This run uses the ASAP7 PDK with modified .lib files. The gates' delay, capacitance and power values were changed, so the results differ from those of the original ASAP7. The other PDK files (.lef, .gds, wire RC) are unchanged.

File: src/rtl/fetch_unit.sv
// Instruction-fetch stage: owns the PC, issues fixed-latency reads to instruction
// memory and presents each returned word to the control unit over valid/ready.
module fetch_unit #(
  parameter int                  PC_WIDTH    = 64,
  parameter logic [PC_WIDTH-1:0] RESET_PC    = '0,
  parameter int                  MEM_LATENCY = 1
) (
  input  logic                clk,
  input  logic                reset,
  output logic [PC_WIDTH-1:0] mem_addr,
  output logic                mem_rd,
  input  logic [31:0]         mem_rdata,
  output logic [31:0]         instr,
  output logic                instr_valid,
  input  logic                instr_ready,
  output logic [PC_WIDTH-1:0] pc,
  input  logic                redirect,
  input  logic [PC_WIDTH-1:0] redirect_pc,
  output logic                halted,
  output logic [31:0]         fetch_count,
  output logic [2:0]          state_dbg
);

  // Handshake: a transfer happens at a rising edge where instr_valid and
  // instr_ready are both high; instr/pc hold steady until then.
  typedef enum logic [2:0] {
    S_IDLE = 3'd0,
    S_REQ  = 3'd1,
    S_WAIT = 3'd2,
    S_HOLD = 3'd3,
    S_HALT = 3'd4
  } state_t;

  localparam logic [1:0] LAT_M1 = 2'(MEM_LATENCY - 1);

  state_t              state_q, state_d;
  logic [PC_WIDTH-1:0] pc_q, pc_d;
  logic [31:0]         instr_q, instr_d;
  logic [31:0]         count_q, count_d;
  logic [1:0]          lat_q, lat_d;
  logic                handshake;

  always_ff @(posedge clk) begin
    if (!reset) begin
      state_q <= S_IDLE;
      pc_q    <= RESET_PC;
      instr_q <= '0;
      count_q <= '0;
      lat_q   <= '0;
    end else begin
      state_q <= state_d;
      pc_q    <= pc_d;
      instr_q <= instr_d;
      count_q <= count_d;
      lat_q   <= lat_d;
    end
  end

  always_comb begin
    state_d   = state_q;
    pc_d      = pc_q;
    instr_d   = instr_q;
    count_d   = count_q;
    lat_d     = lat_q;
    handshake = (state_q == S_HOLD) && instr_ready;

    case (state_q)
      S_IDLE: state_d = S_REQ;
      S_REQ: begin
        state_d = S_WAIT;
        lat_d   = LAT_M1;
      end
      S_WAIT: begin
        if (lat_q == 2'd0) begin
          if (mem_rdata != 32'h0) begin
            instr_d = mem_rdata;
            state_d = S_HOLD;
          end else begin
            state_d = S_HALT;
          end
        end else begin
          lat_d = lat_q - 2'd1;
        end
      end
      S_HOLD: begin
        if (handshake) begin
          pc_d    = pc_q + PC_WIDTH'(4);
          state_d = S_REQ;
        end
      end
      S_HALT: state_d = S_HALT;
      default: state_d = S_IDLE;
    endcase

    if (handshake && (count_q != 32'hFFFF_FFFF)) begin
      count_d = count_q + 32'd1;
    end

    // Redirect wins over the normal flow; any word arriving this cycle is dropped.
    if (redirect && (state_q != S_HALT)) begin
      pc_d    = redirect_pc & ~PC_WIDTH'(3);
      instr_d = instr_q;
      state_d = S_REQ;
    end
  end

  assign mem_rd      = (state_q == S_REQ);
  assign mem_addr    = pc_q;
  assign instr       = instr_q;
  assign instr_valid = (state_q == S_HOLD);
  assign pc          = pc_q;
  assign halted      = (state_q == S_HALT);
  assign fetch_count = count_q;
  assign state_dbg   = state_q;

endmodule

File: config.mk
export PLATFORM = asap7
export DESIGN_NAME = fetch_unit
export DESIGN_NICKNAME = d
export VERILOG_FILES = /design/src/rtl/fetch_unit.sv
export SDC_FILE = /design/constraint.sdc
export NUM_CORES = 1
export LEC_CHECK = 0
export BUFFER_PORTS_ARGS = -buffer_cell BUFx4_ASAP7_75t_R
export CORE_MARGIN = 1
export CORE_UTILIZATION = 53
export CORNER = TC
export CTS_CLUSTER_DIAMETER = 5
export DETAILED_ROUTE_END_ITERATION = 6
export GPL_TIMING_DRIVEN = 0
export PLACE_DENSITY = 0.79
export RECOVER_POWER = 25
export SYNTH_ARGS = -nofsm -noshare
export SYNTH_HDL_FRONTEND = slang
export SYNTH_SLANG_ARGS = --single-unit
export TC_NLDM_LIB_FILES = /design/modified/asap7sc7p5t_AO_RVT_TT_nldm_211120.lib /design/modified/asap7sc7p5t_INVBUF_RVT_TT_nldm_220122.lib /design/modified/asap7sc7p5t_OA_RVT_TT_nldm_211120.lib /design/modified/asap7sc7p5t_SIMPLE_RVT_TT_nldm_211120.lib /design/modified/asap7sc7p5t_SEQ_RVT_TT_nldm_220123.lib
File: constraint.sdc
# times in ps, capacitances in fF
create_clock -name clk -period 410 [get_ports clk]
set_input_delay 61.5 -clock clk [delete_from_list [all_inputs] [get_ports clk]]
set_output_delay 61.5 -clock clk [all_outputs]
set_load 0.5 [all_outputs]
File: asap7_excerpts/config.mk
# From asap7/config.mk (excerpt)
# The design's config.mk overrides what is set with ?=.
export DONT_USE_CELLS          = *x1p*_ASAP7* *xp*_ASAP7*
export DONT_USE_CELLS          += SDF* ICG*
export IO_PLACER_H             ?= M4
export IO_PLACER_V             ?= M5
export MIN_ROUTING_LAYER       ?= M2
export MIN_CLK_ROUTING_LAYER   ?= M4
export MAX_ROUTING_LAYER       ?= M7
File: asap7_excerpts/tech.lef
# From asap7/lef/asap7_tech_1x_201209.lef (excerpt)
LAYER M2
  TYPE ROUTING ;
  DIRECTION HORIZONTAL ;
  WIDTH 0.018 ;
  PITCH 0.045 0.036 ;
END M2
LAYER M3
  TYPE ROUTING ;
  DIRECTION VERTICAL ;
  PITCH 0.036 ;
  WIDTH 0.018 ;
END M3
LAYER M4
  TYPE ROUTING ;
  DIRECTION HORIZONTAL ;
  PITCH 0.048 ;
  WIDTH 0.024 ;
END M4
LAYER M5
  TYPE ROUTING ;
  DIRECTION VERTICAL ;
  PITCH 0.048 ;
  WIDTH 0.024 ;
END M5
LAYER M6
  TYPE ROUTING ;
  DIRECTION HORIZONTAL ;
  PITCH 0.064 ;
  WIDTH 0.032 ;
END M6
LAYER M7
  TYPE ROUTING ;
  DIRECTION VERTICAL ;
  PITCH 0.064 ;
  WIDTH 0.032 ;
  TYPE ROUTING ;
  DIRECTION VERTICAL ;
END M7
# From asap7/lef/asap7sc7p5t_28_R_1x_220121a.lef (excerpt)
SITE asap7sc7p5t
  CLASS CORE ;
  SIZE 0.054 BY 0.270 ;
END asap7sc7p5t
File: asap7_excerpts/setRC.tcl
# From asap7/setRC.tcl (excerpt)
# Resistance in kohm and capacitance in fF, per um of wire. Final timing uses extracted values instead.
set_layer_rc -layer M2 -resistance 4.62311E-02 -capacitance 1.84542E-01
set_layer_rc -layer M3 -resistance 3.63251E-02 -capacitance 1.53955E-01
set_layer_rc -layer M4 -resistance 2.03083E-02 -capacitance 1.89434E-01
set_layer_rc -layer M5 -resistance 1.93005E-02 -capacitance 1.71593E-01
set_layer_rc -layer M6 -resistance 1.18619E-02 -capacitance 1.76146E-01
set_layer_rc -layer M7 -resistance 1.25311E-02 -capacitance 1.47030E-01
set_wire_rc -signal -resistance 3.23151E-02 -capacitance 1.73323E-01
set_wire_rc -clock -resistance 5.13971E-02 -capacitance 1.44549E-01
File: asap7_excerpts/modified/cells.lib
/* modified .lib (not the original values) */
/* An excerpt, not the whole library; the values are the modified ones that the flow read. It holds,
   for a selection of cell families, the type with the most total area after synthesis (run 1). Some
   cells of the worst setup path after layout (run 1) are included. Delay tables are given for some
   arcs of that path, cut to the rows and columns near its slews and loads. The other tables are
   samples, cut to their first index points. Units and nominal conditions, the same in each file,
   are given once. Everything else is left out. */
/* /design/modified/asap7sc7p5t_AO_RVT_TT_nldm_211120.lib (modified) */
library (asap7sc7p5t_AO_RVT_TT_nldm_211120) {
  delay_model : table_lookup;
  capacitive_load_unit (1,ff);
  leakage_power_unit : "1pW";
  time_unit : "1ps";
  voltage_unit : "1V";
  nom_voltage : 0.7;
  lu_table_template (delay_template_7x7_x1) {
    variable_1 : input_net_transition;
    variable_2 : total_output_net_capacitance;
  }
  cell (AO21x1_ASAP7_75t_R) {
    area : 0.08748;
    leakage_power () {
      value : 105.56;
    }
    pin (Y) {
      direction : output;
      function : "(A1 * A2) + (B)";
      timing () {
        related_pin : "A1";
        timing_sense : positive_unate;
        timing_type : combinational;
        cell_rise (delay_template_7x7_x1) {
          index_1 ("5, 10, 20");
          index_2 ("0.72, 1.44");
          values ( \
            "18.6796, 22.346", \
            "19.9208, 23.5854", \
            "22.2008, 25.8692" \
          );
        }
      }
    }
    pin (A1) {
      direction : input;
      capacitance : 0.695031;
    }
    pin (A2) {
      direction : input;
      capacitance : 0.712525;
    }
    pin (B) {
      direction : input;
      capacitance : 0.713421;
    }
  }
}
/* /design/modified/asap7sc7p5t_INVBUF_RVT_TT_nldm_220122.lib (modified) */
library (asap7sc7p5t_INVBUF_RVT_TT_nldm_211120) {
  lu_table_template (delay_template_7x7_x1) {
    variable_1 : input_net_transition;
    variable_2 : total_output_net_capacitance;
  }
  power_lut_template (power_template_7x7_x1) {
    variable_1 : input_transition_time;
    variable_2 : total_output_net_capacitance;
  }
  cell (BUFx2_ASAP7_75t_R) {
    area : 0.0729;
    leakage_power () {
      value : 102.319;
    }
    pin (Y) {
      direction : output;
      function : "A";
      timing () {
        related_pin : "A";
        timing_sense : positive_unate;
        timing_type : combinational;
        cell_rise (delay_template_7x7_x1) {
          index_1 ("5, 10, 20");
          index_2 ("2.88, 5.76");
          values ( \
            "22.7491, 29.4611", \
            "24.6679, 31.5028", \
            "28.3217, 35.004" \
          );
        }
      }
      internal_power () {
        related_pin : "A";
        rise_power (power_template_7x7_x1) {
          index_1 ("5, 10, 20");
          index_2 ("1.44, 2.88, 5.76");
          values ( \
            "0.168579, 0.176641, 0.183921", \
            "0.165044, 0.172436, 0.18068", \
            "0.157684, 0.162403, 0.167697" \
          );
        }
      }
    }
    pin (A) {
      direction : input;
      capacitance : 0.560993;
    }
  }
  cell (INVx1_ASAP7_75t_R) {
    area : 0.04374;
    leakage_power () {
      value : 28.6489;
    }
    pin (Y) {
      direction : output;
      function : "!A";
      timing () {
        related_pin : "A";
        timing_sense : negative_unate;
        timing_type : combinational;
        cell_rise (delay_template_7x7_x1) {
          index_1 ("10, 20, 40, 80");
          index_2 ("1.44, 2.88, 5.76");
          values ( \
            "8.13113, 12.119, 20.1166", \
            "10.688, 14.8152, 22.7203", \
            "14.489, 19.7653, 27.9733", \
            "19.6863, 27.1185, 38.0237" \
          );
        }
      }
    }
    pin (A) {
      direction : input;
      capacitance : 0.626127;
    }
  }
}
/* /design/modified/asap7sc7p5t_OA_RVT_TT_nldm_211120.lib (modified) */
library (asap7sc7p5t_OA_RVT_TT_nldm_211120) {
  lu_table_template (delay_template_7x7_x1) {
    variable_1 : input_net_transition;
    variable_2 : total_output_net_capacitance;
  }
  cell (OA211x2_ASAP7_75t_R) {
    area : 0.11664;
    leakage_power () {
      value : 104.574;
    }
    pin (Y) {
      direction : output;
      function : "(A1 * B * C) + (A2 * B * C)";
      timing () {
        related_pin : "A1";
        timing_sense : positive_unate;
        timing_type : combinational;
        cell_rise (delay_template_7x7_x1) {
          index_1 ("5, 10");
          index_2 ("1.44, 2.88, 5.76");
          values ( \
            "26.3097, 30.4967, 37.4875", \
            "27.7188, 31.9112, 38.8936" \
          );
        }
      }
    }
    pin (A1) {
      direction : input;
      capacitance : 0.414878;
    }
    pin (A2) {
      direction : input;
      capacitance : 0.439372;
    }
    pin (B) {
      direction : input;
      capacitance : 0.33474;
    }
    pin (C) {
      direction : input;
      capacitance : 0.343786;
    }
  }
}
/* /design/modified/asap7sc7p5t_SIMPLE_RVT_TT_nldm_211120.lib (modified) */
library (asap7sc7p5t_SIMPLE_RVT_TT_nldm_211120) {
  lu_table_template (delay_template_7x7_x1) {
    variable_1 : input_net_transition;
    variable_2 : total_output_net_capacitance;
  }
  power_lut_template (power_template_7x7_x1) {
    variable_1 : input_transition_time;
    variable_2 : total_output_net_capacitance;
  }
  cell (AND3x1_ASAP7_75t_R) {
    area : 0.08748;
    leakage_power () {
      value : 75.57;
    }
    pin (Y) {
      direction : output;
      function : "(A * B * C)";
      timing () {
        related_pin : "A";
        timing_sense : positive_unate;
        timing_type : combinational;
        cell_rise (delay_template_7x7_x1) {
          index_1 ("20, 40");
          index_2 ("0.72, 1.44");
          values ( \
            "26.3258, 30.0825", \
            "31.2474, 35.117" \
          );
        }
      }
    }
    pin (A) {
      direction : input;
      capacitance : 0.583857;
    }
    pin (B) {
      direction : input;
      capacitance : 0.547485;
    }
    pin (C) {
      direction : input;
      capacitance : 0.546767;
    }
  }
  cell (NAND2x1_ASAP7_75t_R) {
    area : 0.08748;
    leakage_power () {
      value : 40.1436;
    }
    pin (Y) {
      direction : output;
      function : "(!A) + (!B)";
      timing () {
        related_pin : "A";
        timing_sense : negative_unate;
        timing_type : combinational;
        cell_rise (delay_template_7x7_x1) {
          index_1 ("5, 10");
          index_2 ("0.72, 1.44");
          values ( \
            "6.95266, 8.93867", \
            "8.10197, 10.1532" \
          );
        }
      }
    }
    pin (A) {
      direction : input;
      capacitance : 1.13871;
    }
    pin (B) {
      direction : input;
      capacitance : 1.13888;
    }
  }
  cell (NOR2x1_ASAP7_75t_R) {
    area : 0.08748;
    leakage_power () {
      value : 33.6457;
    }
    pin (Y) {
      direction : output;
      function : "(!A * !B)";
      timing () {
        related_pin : "A";
        timing_sense : negative_unate;
        timing_type : combinational;
        cell_rise (delay_template_7x7_x1) {
          index_1 ("5, 10, 20");
          index_2 ("0.72, 1.44");
          values ( \
            "10.8255, 14.098", \
            "12.5793, 15.8777", \
            "15.3639, 19.0341" \
          );
        }
      }
    }
    pin (A) {
      direction : input;
      capacitance : 0.89121;
    }
    pin (B) {
      direction : input;
      capacitance : 0.90529;
    }
  }
  cell (OR4x1_ASAP7_75t_R) {
    area : 0.10206;
    leakage_power () {
      value : 41.7486;
    }
    pin (Y) {
      direction : output;
      function : "(A) + (B) + (C) + (D)";
      timing () {
        related_pin : "A";
        timing_sense : positive_unate;
        timing_type : combinational;
        cell_rise (delay_template_7x7_x1) {
          index_1 ("5, 10, 20");
          index_2 ("0.72, 1.44");
          values ( \
            "9.85244, 12.0904", \
            "11.0897, 13.3171", \
            "13.2176, 15.4463" \
          );
        }
      }
      internal_power () {
        related_pin : "D";
        rise_power (power_template_7x7_x1) {
          index_1 ("5, 10, 20");
          index_2 ("0.72, 1.44, 2.88");
          values ( \
            "0.0990811, 0.103158, 0.106708", \
            "0.095914, 0.0997959, 0.103522", \
            "0.0918243, 0.0946461, 0.0980375" \
          );
        }
      }
    }
    pin (A) {
      direction : input;
      capacitance : 0.679639;
    }
    pin (B) {
      direction : input;
      capacitance : 0.629115;
    }
    pin (C) {
      direction : input;
      capacitance : 0.624466;
    }
    pin (D) {
      direction : input;
      capacitance : 0.646644;
    }
  }
  cell (TIELOx1_ASAP7_75t_R) {
    area : 0.04374;
    leakage_power () {
      value : 0.910575;
    }
    pin (L) {
      direction : output;
      function : "0";
    }
  }
  cell (XNOR2x2_ASAP7_75t_R) {
    area : 0.16038;
    leakage_power () {
      value : 108.807;
    }
    pin (Y) {
      direction : output;
      function : "(A * B) + (!A * !B)";
      timing () {
        related_pin : "A";
        timing_sense : positive_unate;
        timing_type : combinational;
        when : "B";
        cell_rise (delay_template_7x7_x1) {
          index_1 ("5, 10, 20");
          index_2 ("1.44, 2.88, 5.76");
          values ( \
            "24.1316, 28.2042, 35.1981", \
            "25.404, 29.476, 36.4713", \
            "27.8814, 31.9399, 38.9092" \
          );
        }
      }
    }
    pin (A) {
      direction : input;
      capacitance : 1.16719;
    }
    pin (B) {
      direction : input;
      capacitance : 1.12842;
    }
  }
}
/* /design/modified/asap7sc7p5t_SEQ_RVT_TT_nldm_220123.lib (modified) */
library (asap7sc7p5t_SEQ_RVT_TT_nldm_220123) {
  lu_table_template (delay_template_7x7) {
    variable_1 : input_net_transition;
    variable_2 : total_output_net_capacitance;
  }
  power_lut_template (passive_power_template_7x1) {
    variable_1 : input_transition_time;
  }
  cell (DFFHQNx1_ASAP7_75t_R) {
    area : 0.2916;
    leakage_power () {
      value : 124.058;
    }
    pin (QN) {
      direction : output;
      function : "IQN";
      timing () {
        related_pin : "CLK";
        timing_sense : non_unate;
        timing_type : rising_edge;
        cell_fall (delay_template_7x7) {
          index_1 ("5, 10, 20, 40");
          index_2 ("0.72, 1.44, 2.88");
          values ( \
            "48.5743, 54.1731, 63.071", \
            "50.4348, 56.0322, 64.9309", \
            "53.9352, 59.5342, 68.4311", \
            "59.9674, 65.5577, 74.4528" \
          );
        }
      }
    }
    pin (CLK) {
      direction : input;
      capacitance : 0.493725;
      internal_power () {
        when : "(!D * !QN)";
        fall_power (passive_power_template_7x1) {
          index_1 ("5, 10");
          values ( \
            "0.476285, 0.473436" \
          );
        }
      }
    }
    pin (D) {
      direction : input;
      capacitance : 0.581175;
    }
    ff (IQN,IQNN) {
      clocked_on : "CLK";
      next_state : "!D";
    }
  }
}
# results with the modified .lib
# Cells and area after synthesis (run 1), for the excerpt's cell types
# synth_cells_by_type
cell_type	n	area_um2
DFFHQNx1	131	38.200
BUFx2	128	9.331
OR4x1	78	7.961
OA211x2	61	7.115
AO21x1	72	6.299
INVx1	144	6.299
AND3x1	44	3.849
NAND2x1	28	2.449
XNOR2x2	12	1.925
NOR2x1	13	1.137
TIELOx1	1	0.044
other types (31)	341	36.115
all cells	1053	120.722

# Cell delays on the worst setup path of the routed design (run 1)
# With extracted wires. A load is pins plus wire; the timer also models wire resistance, so a delay can differ from the table's value at that load.
# layout_launch
path_kind	reg-to-output
launch_clock_arrival_ps	95.1
# layout_arcs
cell_type	arc	edge_in_out	input_wire_delay_ps	input_slew_ps	fanout	load_cap_fF	cell_delay_ps
DFFHQNx1	CLK to QN	rise to fall	0.0	16.7	2	1.34	57.6
BUFx2	A to Y	fall to fall	0.1	25.7	10	8.00	41.1
INVx1	A to Y	fall to rise	1.4	37.5	6	4.74	24.3
AND3x1	A to Y	rise to rise	0.3	34.6	1	0.58	29.1
BUFx2	A to Y	rise to rise	0.0	12.5	4	3.76	27.3
BUFx4	A to Y	rise to rise	0.8	23.7	1	1.34	31.2
# layout_path_end
t_arrival_ps	308.6
required_ps	348.5
path_slack_ps	39.9

# results with the modified .lib
==> flow_summary.toml, run 1 <==
[route]
wl_per_cell_um = 2.399
num_vias = 11240
drc_errors = 0
drtPass1Iterations = 4
antenna_left = 0
routed_wl_mm = 3.570
drtIter0Drc = 289
m4_length_um = 510
viasPerCell = 7.556
m3WireLength_mm = 1.595
wirelength_m2_mm = 1.265

[grt]
grt_pass1_vias = 10080
gr-total-overflow = 0
grt_pass1_wl_mm = 5.248
grt_use_total = 0.1438
grt_max_degree = 17

[finish]
multi_input_area_um2 = 62.27
diodes = 0
final-seq-area_um2 = 38.20
layout-drive-gt1-share = 0.4927
fill_cells = 1271
final_cells = 1488
syn2layout_area_growth_pct = 31.45
nets = 1465
final_util = 0.7093

[timing]
relSlewSlack = 0.7669
min_period_ps = 370.1
fmax_mhz = 2702
finClkSkew_ps = 7.261
setup_tns_ps = 0
hold_violations = 0
setup_viol = 0
slew_violations = 0
fin_crit_sh = 0.9027
worst_pin_slew_ps = 74.59
grt_setup_unrepaired = "false"

[synthesis]
ys_seq_elements = 131
synth_compound_area_frac = 0.2264
synthAdderAreaFrac = 0
synthXorXnorAreaFrac = 0.01884
synthCells = 1053
yosys_warnings = 1
synth.avg_cell_area_um2 = 0.1146
synth_top_area_share = 0.3164
synth_most_common_cell = "INVx1"
ys.flop_type = "DFFHQNx1"
syn_area_um2 = 120.7
synthArstFlopShare = 0
yosysSeqAreaShare = 0.3164
synth_comb_area_leader = "simple AND/OR/NAND/NOR gates"
yosysUniqueCellTypes = 42
yosys.area_share.simple = 0.2705
synth_area_leaders = "DFFHQNx1 (32%), BUFx2 (7.7%), OR4x1 (6.6%)"
synth_commonest_cells = "INVx1 (144), DFFHQNx1 (131), BUFx2 (128), OR4x1 (78), AO21x1 (72)"
yosysTopAreaCell = "DFFHQNx1"

[clock_network]
postCtsSetupBuffers = 0
hold_buffers = 0
clockRootBuffer = "BUFx4"
clk_path_buf_depth = 2
cts_tree = "done"
clk_pin_slew_worst_paths_ps = 17
cts.htree.levels = 4
numCtsBuffers = 17
cts.sinks = 131
clk_latency_ps = 97
cts_resized = 0

[worst_setup_path]
critPathMostFrequentCell = "BUFx2"
start_kind = "register"
r2r_cells = 8
path_max_fanout = 10
cp.arrival_ps = 309
critPathBufInv = 4
cp_slowest_stage_delay_ps = 58
cp_num_cells = 5
critical_path.slowest_cell = "DFFHQNx1"
critical_path_required_ps = 349
cp_cell_sequence = "BUFx2 -> INVx1 -> AND3x1 -> BUFx2 -> BUFx4"
end_kind = "primary output"
critPathKind = "reg -> out"
critical-path-top-delay-family = "buffers and inverters"

[placed_design]
gp_congestion = 0.6321
dp.cells = 1456
place_hpwl_mm = 2.803
portBuffers = 290

[die]
die_x_um = 17.09
ios = 298
chipHeight_um = 17.09
row_count = 55
core_area_um2 = 223.7
floorplan.initialDensity = 0.5396
dieArea_um2 = 292.1

[power_and_ir_drop]
powerDensity_mw_per_mm2 = 5825
report.power.total_uw = 924.3
p_leak_uw = 0.1143
ir_worst_vdd_uv = 3173

[worst_hold_path]
whs_path_depth = 3
hold_class = "in -> reg"

[job]
max_cap_viol_count = 0

[run_status]
status = "finished clean"
-- tightest hold or removal path: stages --
cell and delay [ps]:
BUFx4 26, AOI21x1 15, AOI21x1 11
-- sequential cells by signal, summed over array words and instances (netlist names) --
signal / flops
lat_q: 2
mem_addr: 62
fetch_count: 32
instr: 32
state_dbg: 3
-- layer usage --
layer,share of wire,GRT usage,vias up
M7,0,0,-
M6,0,0,0
M5,0.056,0.04904,0
M4,0.14,0.05035,213
M3,0.45,0.2704,1007
M2,0.35,0.3363,5793
M1,-,-,4231
-- kinds of logic after synthesis --
logic type,after synthesis
AOI/OAI and AO/OA,247
xor gates and xnor gates,14
buffers and inverters,322
DFF,131
other,1
and+or+nand+nor,338
-- cells in the final DEF, fill, tap and decap left out, drive strengths merged, types with 33 or more instances in the layout --
cell type,n
AO21,72
OA211,61
INV,157
OR3,62
AND2,39
AND3,44
BUF,487
DFFHQN,131
OR5,33
OR4,80
-- power breakdown --
group | leakage [uW] | switching, uW | internal (uW)
Clock | 0.00530 | 173 | 220
Combinational | 0.0933 | 66.6 | 120
Sequential | 0.0157 | 16.9 | 327
Total | 0.114 | 257 | 667
-- per-stage QoR --
| stage | cell area [um^2] | hold WS (ps) | setup WS, ps |
|---|---|---|---|
| floorplan | 120.9 | 61.20 | 100.1 |
| global placement | 153.7 | 62.77 | 60.65 |
| detailed placement | 153.7 | 63.22 | 57.12 |
| CTS | 158.8 | 3.130 | 55.02 |
| global route | 158.7 | 1.066 | 24.52 |
| finish | 158.7 | 5.563 | 39.90 |
-- layout make-up --
class / count / share of cell area
clock inverters: 10 / 0.005421
repair buffers: 290 / 0.1865
well taps: 110 / 0.02021
flip-flops and latches: 131 / 0.2407
multi-input cells: 599 / 0.3924
clock buffers: 22 / 0.02692
plain buffers: 175 / 0.08581
inverters: 147 / 0.04089
tie cells: 4 / 0.001103
-- worst paths after layout --
check / startpoint / endpoint / slack (ps)
max: state_dbg[0]$_SDFFE_PN0P_ / mem_rd / 40
min: redirect_pc[29] / mem_addr[29]$_SDFFE_PN0P_ / 6
max reg2reg: state_dbg[2]$_SDFFE_PP0P_ / mem_addr[43]$_SDFFE_PN0P_ / 61
min reg2reg: lat_q[1]$_SDFFE_PN0P_ / lat_q[1]$_SDFFE_PN0P_ / 63
Power figures use the tool's default switching activity.
==> run 2, diff against run 1 <==
--- a/config.mk
+++ b/config.mk
@@ -7,12 +7,12 @@
 export LEC_CHECK = 0
 export BUFFER_PORTS_ARGS = -buffer_cell BUFx4_ASAP7_75t_R
 export CORE_MARGIN = 1
-export CORE_UTILIZATION = 53
+export CORE_UTILIZATION = 35
 export CORNER = TC
 export CTS_CLUSTER_DIAMETER = 5
 export DETAILED_ROUTE_END_ITERATION = 6
 export GPL_TIMING_DRIVEN = 0
-export PLACE_DENSITY = 0.79
+export PLACE_DENSITY = 0.55
 export RECOVER_POWER = 25
 export SYNTH_ARGS = -nofsm -noshare
 export SYNTH_HDL_FRONTEND = slang
# results with the modified .lib
==> run 2 against run 1 <==
  * Clock power rose by 15%
  * Clock skew fell by 0.051 ps
  * Flip-flop and latch count did not move
  * Cell count rose by 1.9%
  * Combinational power barely moved
  * Hold slack improved by 0.29 ps
  * First-iteration DRC count fell by 15%
  * Critical endpoint is now instr_valid
  * Largest power group unchanged
==> flow_summary.toml, run 2 (synthesized netlist as in run 1, its figures left out) <==
[timing]
slew_violations = 0
setup_viol = 0
min_period_ps = 370.2
finClkSkew_ps = 7.210
fmax_mhz = 2701
hold_violations = 0
fin_crit_sh = 0.9030
relSlewSlack = 0.7694
setup_tns_ps = 0
grt_setup_unrepaired = "false"
worst_pin_slew_ps = 73.78

[grt]
grt_use_total = 0.1107
grt_max_degree = 17
grt_pass1_wl_mm = 5.776
gr-total-overflow = 0
grt_pass1_vias = 9856

[die]
ios = 298
chipHeight_um = 20.57
floorplan.initialDensity = 0.3550
row_count = 68
die_x_um = 20.57
core_area_um2 = 340.1
dieArea_um2 = 423.2

[worst_setup_path]
path_max_fanout = 10
critical_path.slowest_cell = "DFFHQNx1"
r2r_end = "mem_addr[59]$_SDFFE_PN0P_"
cp_slowest_stage_delay_ps = 58
critPathKind = "reg -> out"
cp.arrival_ps = 309
endpoint = "instr_valid"
r2r_cells = 8
cp_cell_sequence = "BUFx2 -> INVx2 -> AND3x1 -> BUFx2 -> BUFx4"
crit_path_start = "state_dbg[0]$_SDFFE_PN0P_"
start_kind = "register"
critPathBufInv = 4
cp_num_cells = 5
critical-path-top-delay-family = "buffers and inverters"
critPathMostFrequentCell = "BUFx2"
r2r-start = "state_dbg[2]$_SDFFE_PP0P_"
critical_path_required_ps = 349
reg2reg_slack_ps = 60
end_kind = "primary output"

[finish]
diodes = 0
syn2layout_area_growth_pct = 32.92
nets = 1467
final_cell_mix = "BUFx4 (291), INVx1 (144), BUFx2 (134)"
layout-drive-gt1-share = 0.4942
largest_reg_flops = 62
mostFrequentLayoutCell = "BUFx4"
final_util = 0.4719

[placed_design]
gp_congestion = 0.5996
portBuffers = 290
place_hpwl_mm = 3.098

[job]
max_cap_viol_count = 0

[route]
drtPass1Iterations = 4
antenna_left = 0
num_vias = 11220
wl_per_cell_um = 2.634
routed_wl_mm = 3.993
drtIter0Drc = 246
drc_errors = 0
viasPerCell = 7.401

[clock_network]
cts_tree = "done"
cts_resized = 0
clk_path_buf_depth = 2
numCtsBuffers = 17
clk_latency_ps = 100
clk_pin_slew_worst_paths_ps = 17
clockRootBuffer = "BUFx4"
postCtsSetupBuffers = 0
cts.htree.levels = 4
cts.sinks = 131

[power_and_ir_drop]
p_leak_uw = 0.1156
ir_worst_vdd_uv = 2729
powerDensity_mw_per_mm2 = 6136

[run_status]
status = "finished clean"

[worst_hold_path]
hold_class = "in -> reg"
-- run 2: changes by cell type in the layout (fill, tap and decap cells not counted), sizes merged --
cell	previous run	this run
BUF	487	491
INV	157	155
-- run 2: metrics by stage --
stage	instances	instance area (um^2)	worst slack (ps)	hold slack, ps	power, uW
6_report	1516	160.5	39.79	5.855	984.6
5_1_grt	1516	160.5	24.66	0.7758	1010
4_1_cts	1515	160.5	46.35	3.000	989.2
3_5_place_dp	1482	154.4	49.87	63.54	544.0
3_3_place_gp	1482	154.4	50.07	63.18	543.7
2_1_floorplan	1056	120.9	100.1	61.20	461.0
-- run 2: per-layer routing --
layer | share of wire | wire length, um | global-route usage | up-vias
M1 | - | - | - | 4236
M2 | 0.41 | 1650 | 0.2634 | 5966
M3 | 0.44 | 1761 | 0.2010 | 810
M4 | 0.10 | 408 | 0.04435 | 203
M5 | 0.042 | 166 | 0.03331 | 3
M6 | 0 | 0 | 0 | 2
M7 | 0.0015 | 6 | 0.001455 | -
-- run 2: worst reg2reg max path, delay by kind of cell (launching register included) --
family                 cells  stage delay, ps
AO/OA/AOI/OAI              1              32
buffers and inverters      4             141
AND/OR/NAND/NOR            3              85
flip-flops                 1              76
-- run 2: where the power goes --
part | total (uW) | internal [uW] | switching, uW
registers | 344 | 327 | 16.9
logic | 189 | 120 | 68.4
clock network | 452 | 277 | 175
-- run 2: final cells by class --
type | instances | area, um^2
inverters | 147 | 6.503
repair buffers | 292 | 29.74
multi-input cells | 599 | 62.27
flip-flops and latches | 131 | 38.20
fillers | 1869 | 179.6
tie cells | 4 | 0.1750
plain buffers | 175 | 13.60
clock inverters | 8 | 0.6415
clock buffers | 24 | 5.365
well taps | 136 | 3.966
-- run 2: repair_timing --
item,in CTS,in global routing
setup endpoints to repair,0,0
hold buffers,1,1
endpoints found under the hold margin,1,1
-- run 2: worst min-delay path by stage --
| stage | end | startpoint | cells past startpoint |
|---|---|---|---|
| 2_1_floorplan | lat_q[1]$_SDFFE_PN0P_ | lat_q[1]$_SDFFE_PN0P_ | 2 |
| 3_3_place_gp | lat_q[1]$_SDFFE_PN0P_ | lat_q[1]$_SDFFE_PN0P_ | 2 |
| 3_5_place_dp | lat_q[1]$_SDFFE_PN0P_ | lat_q[1]$_SDFFE_PN0P_ | 2 |
| 4_1_cts | mem_addr[32]$_SDFFE_PN0P_ | redirect_pc[32] | 3 |
| 5_1_grt | mem_addr[41]$_SDFFE_PN0P_ | redirect_pc[41] | 4 |
| 6_report | mem_addr[41]$_SDFFE_PN0P_ | redirect_pc[41] | 4 |
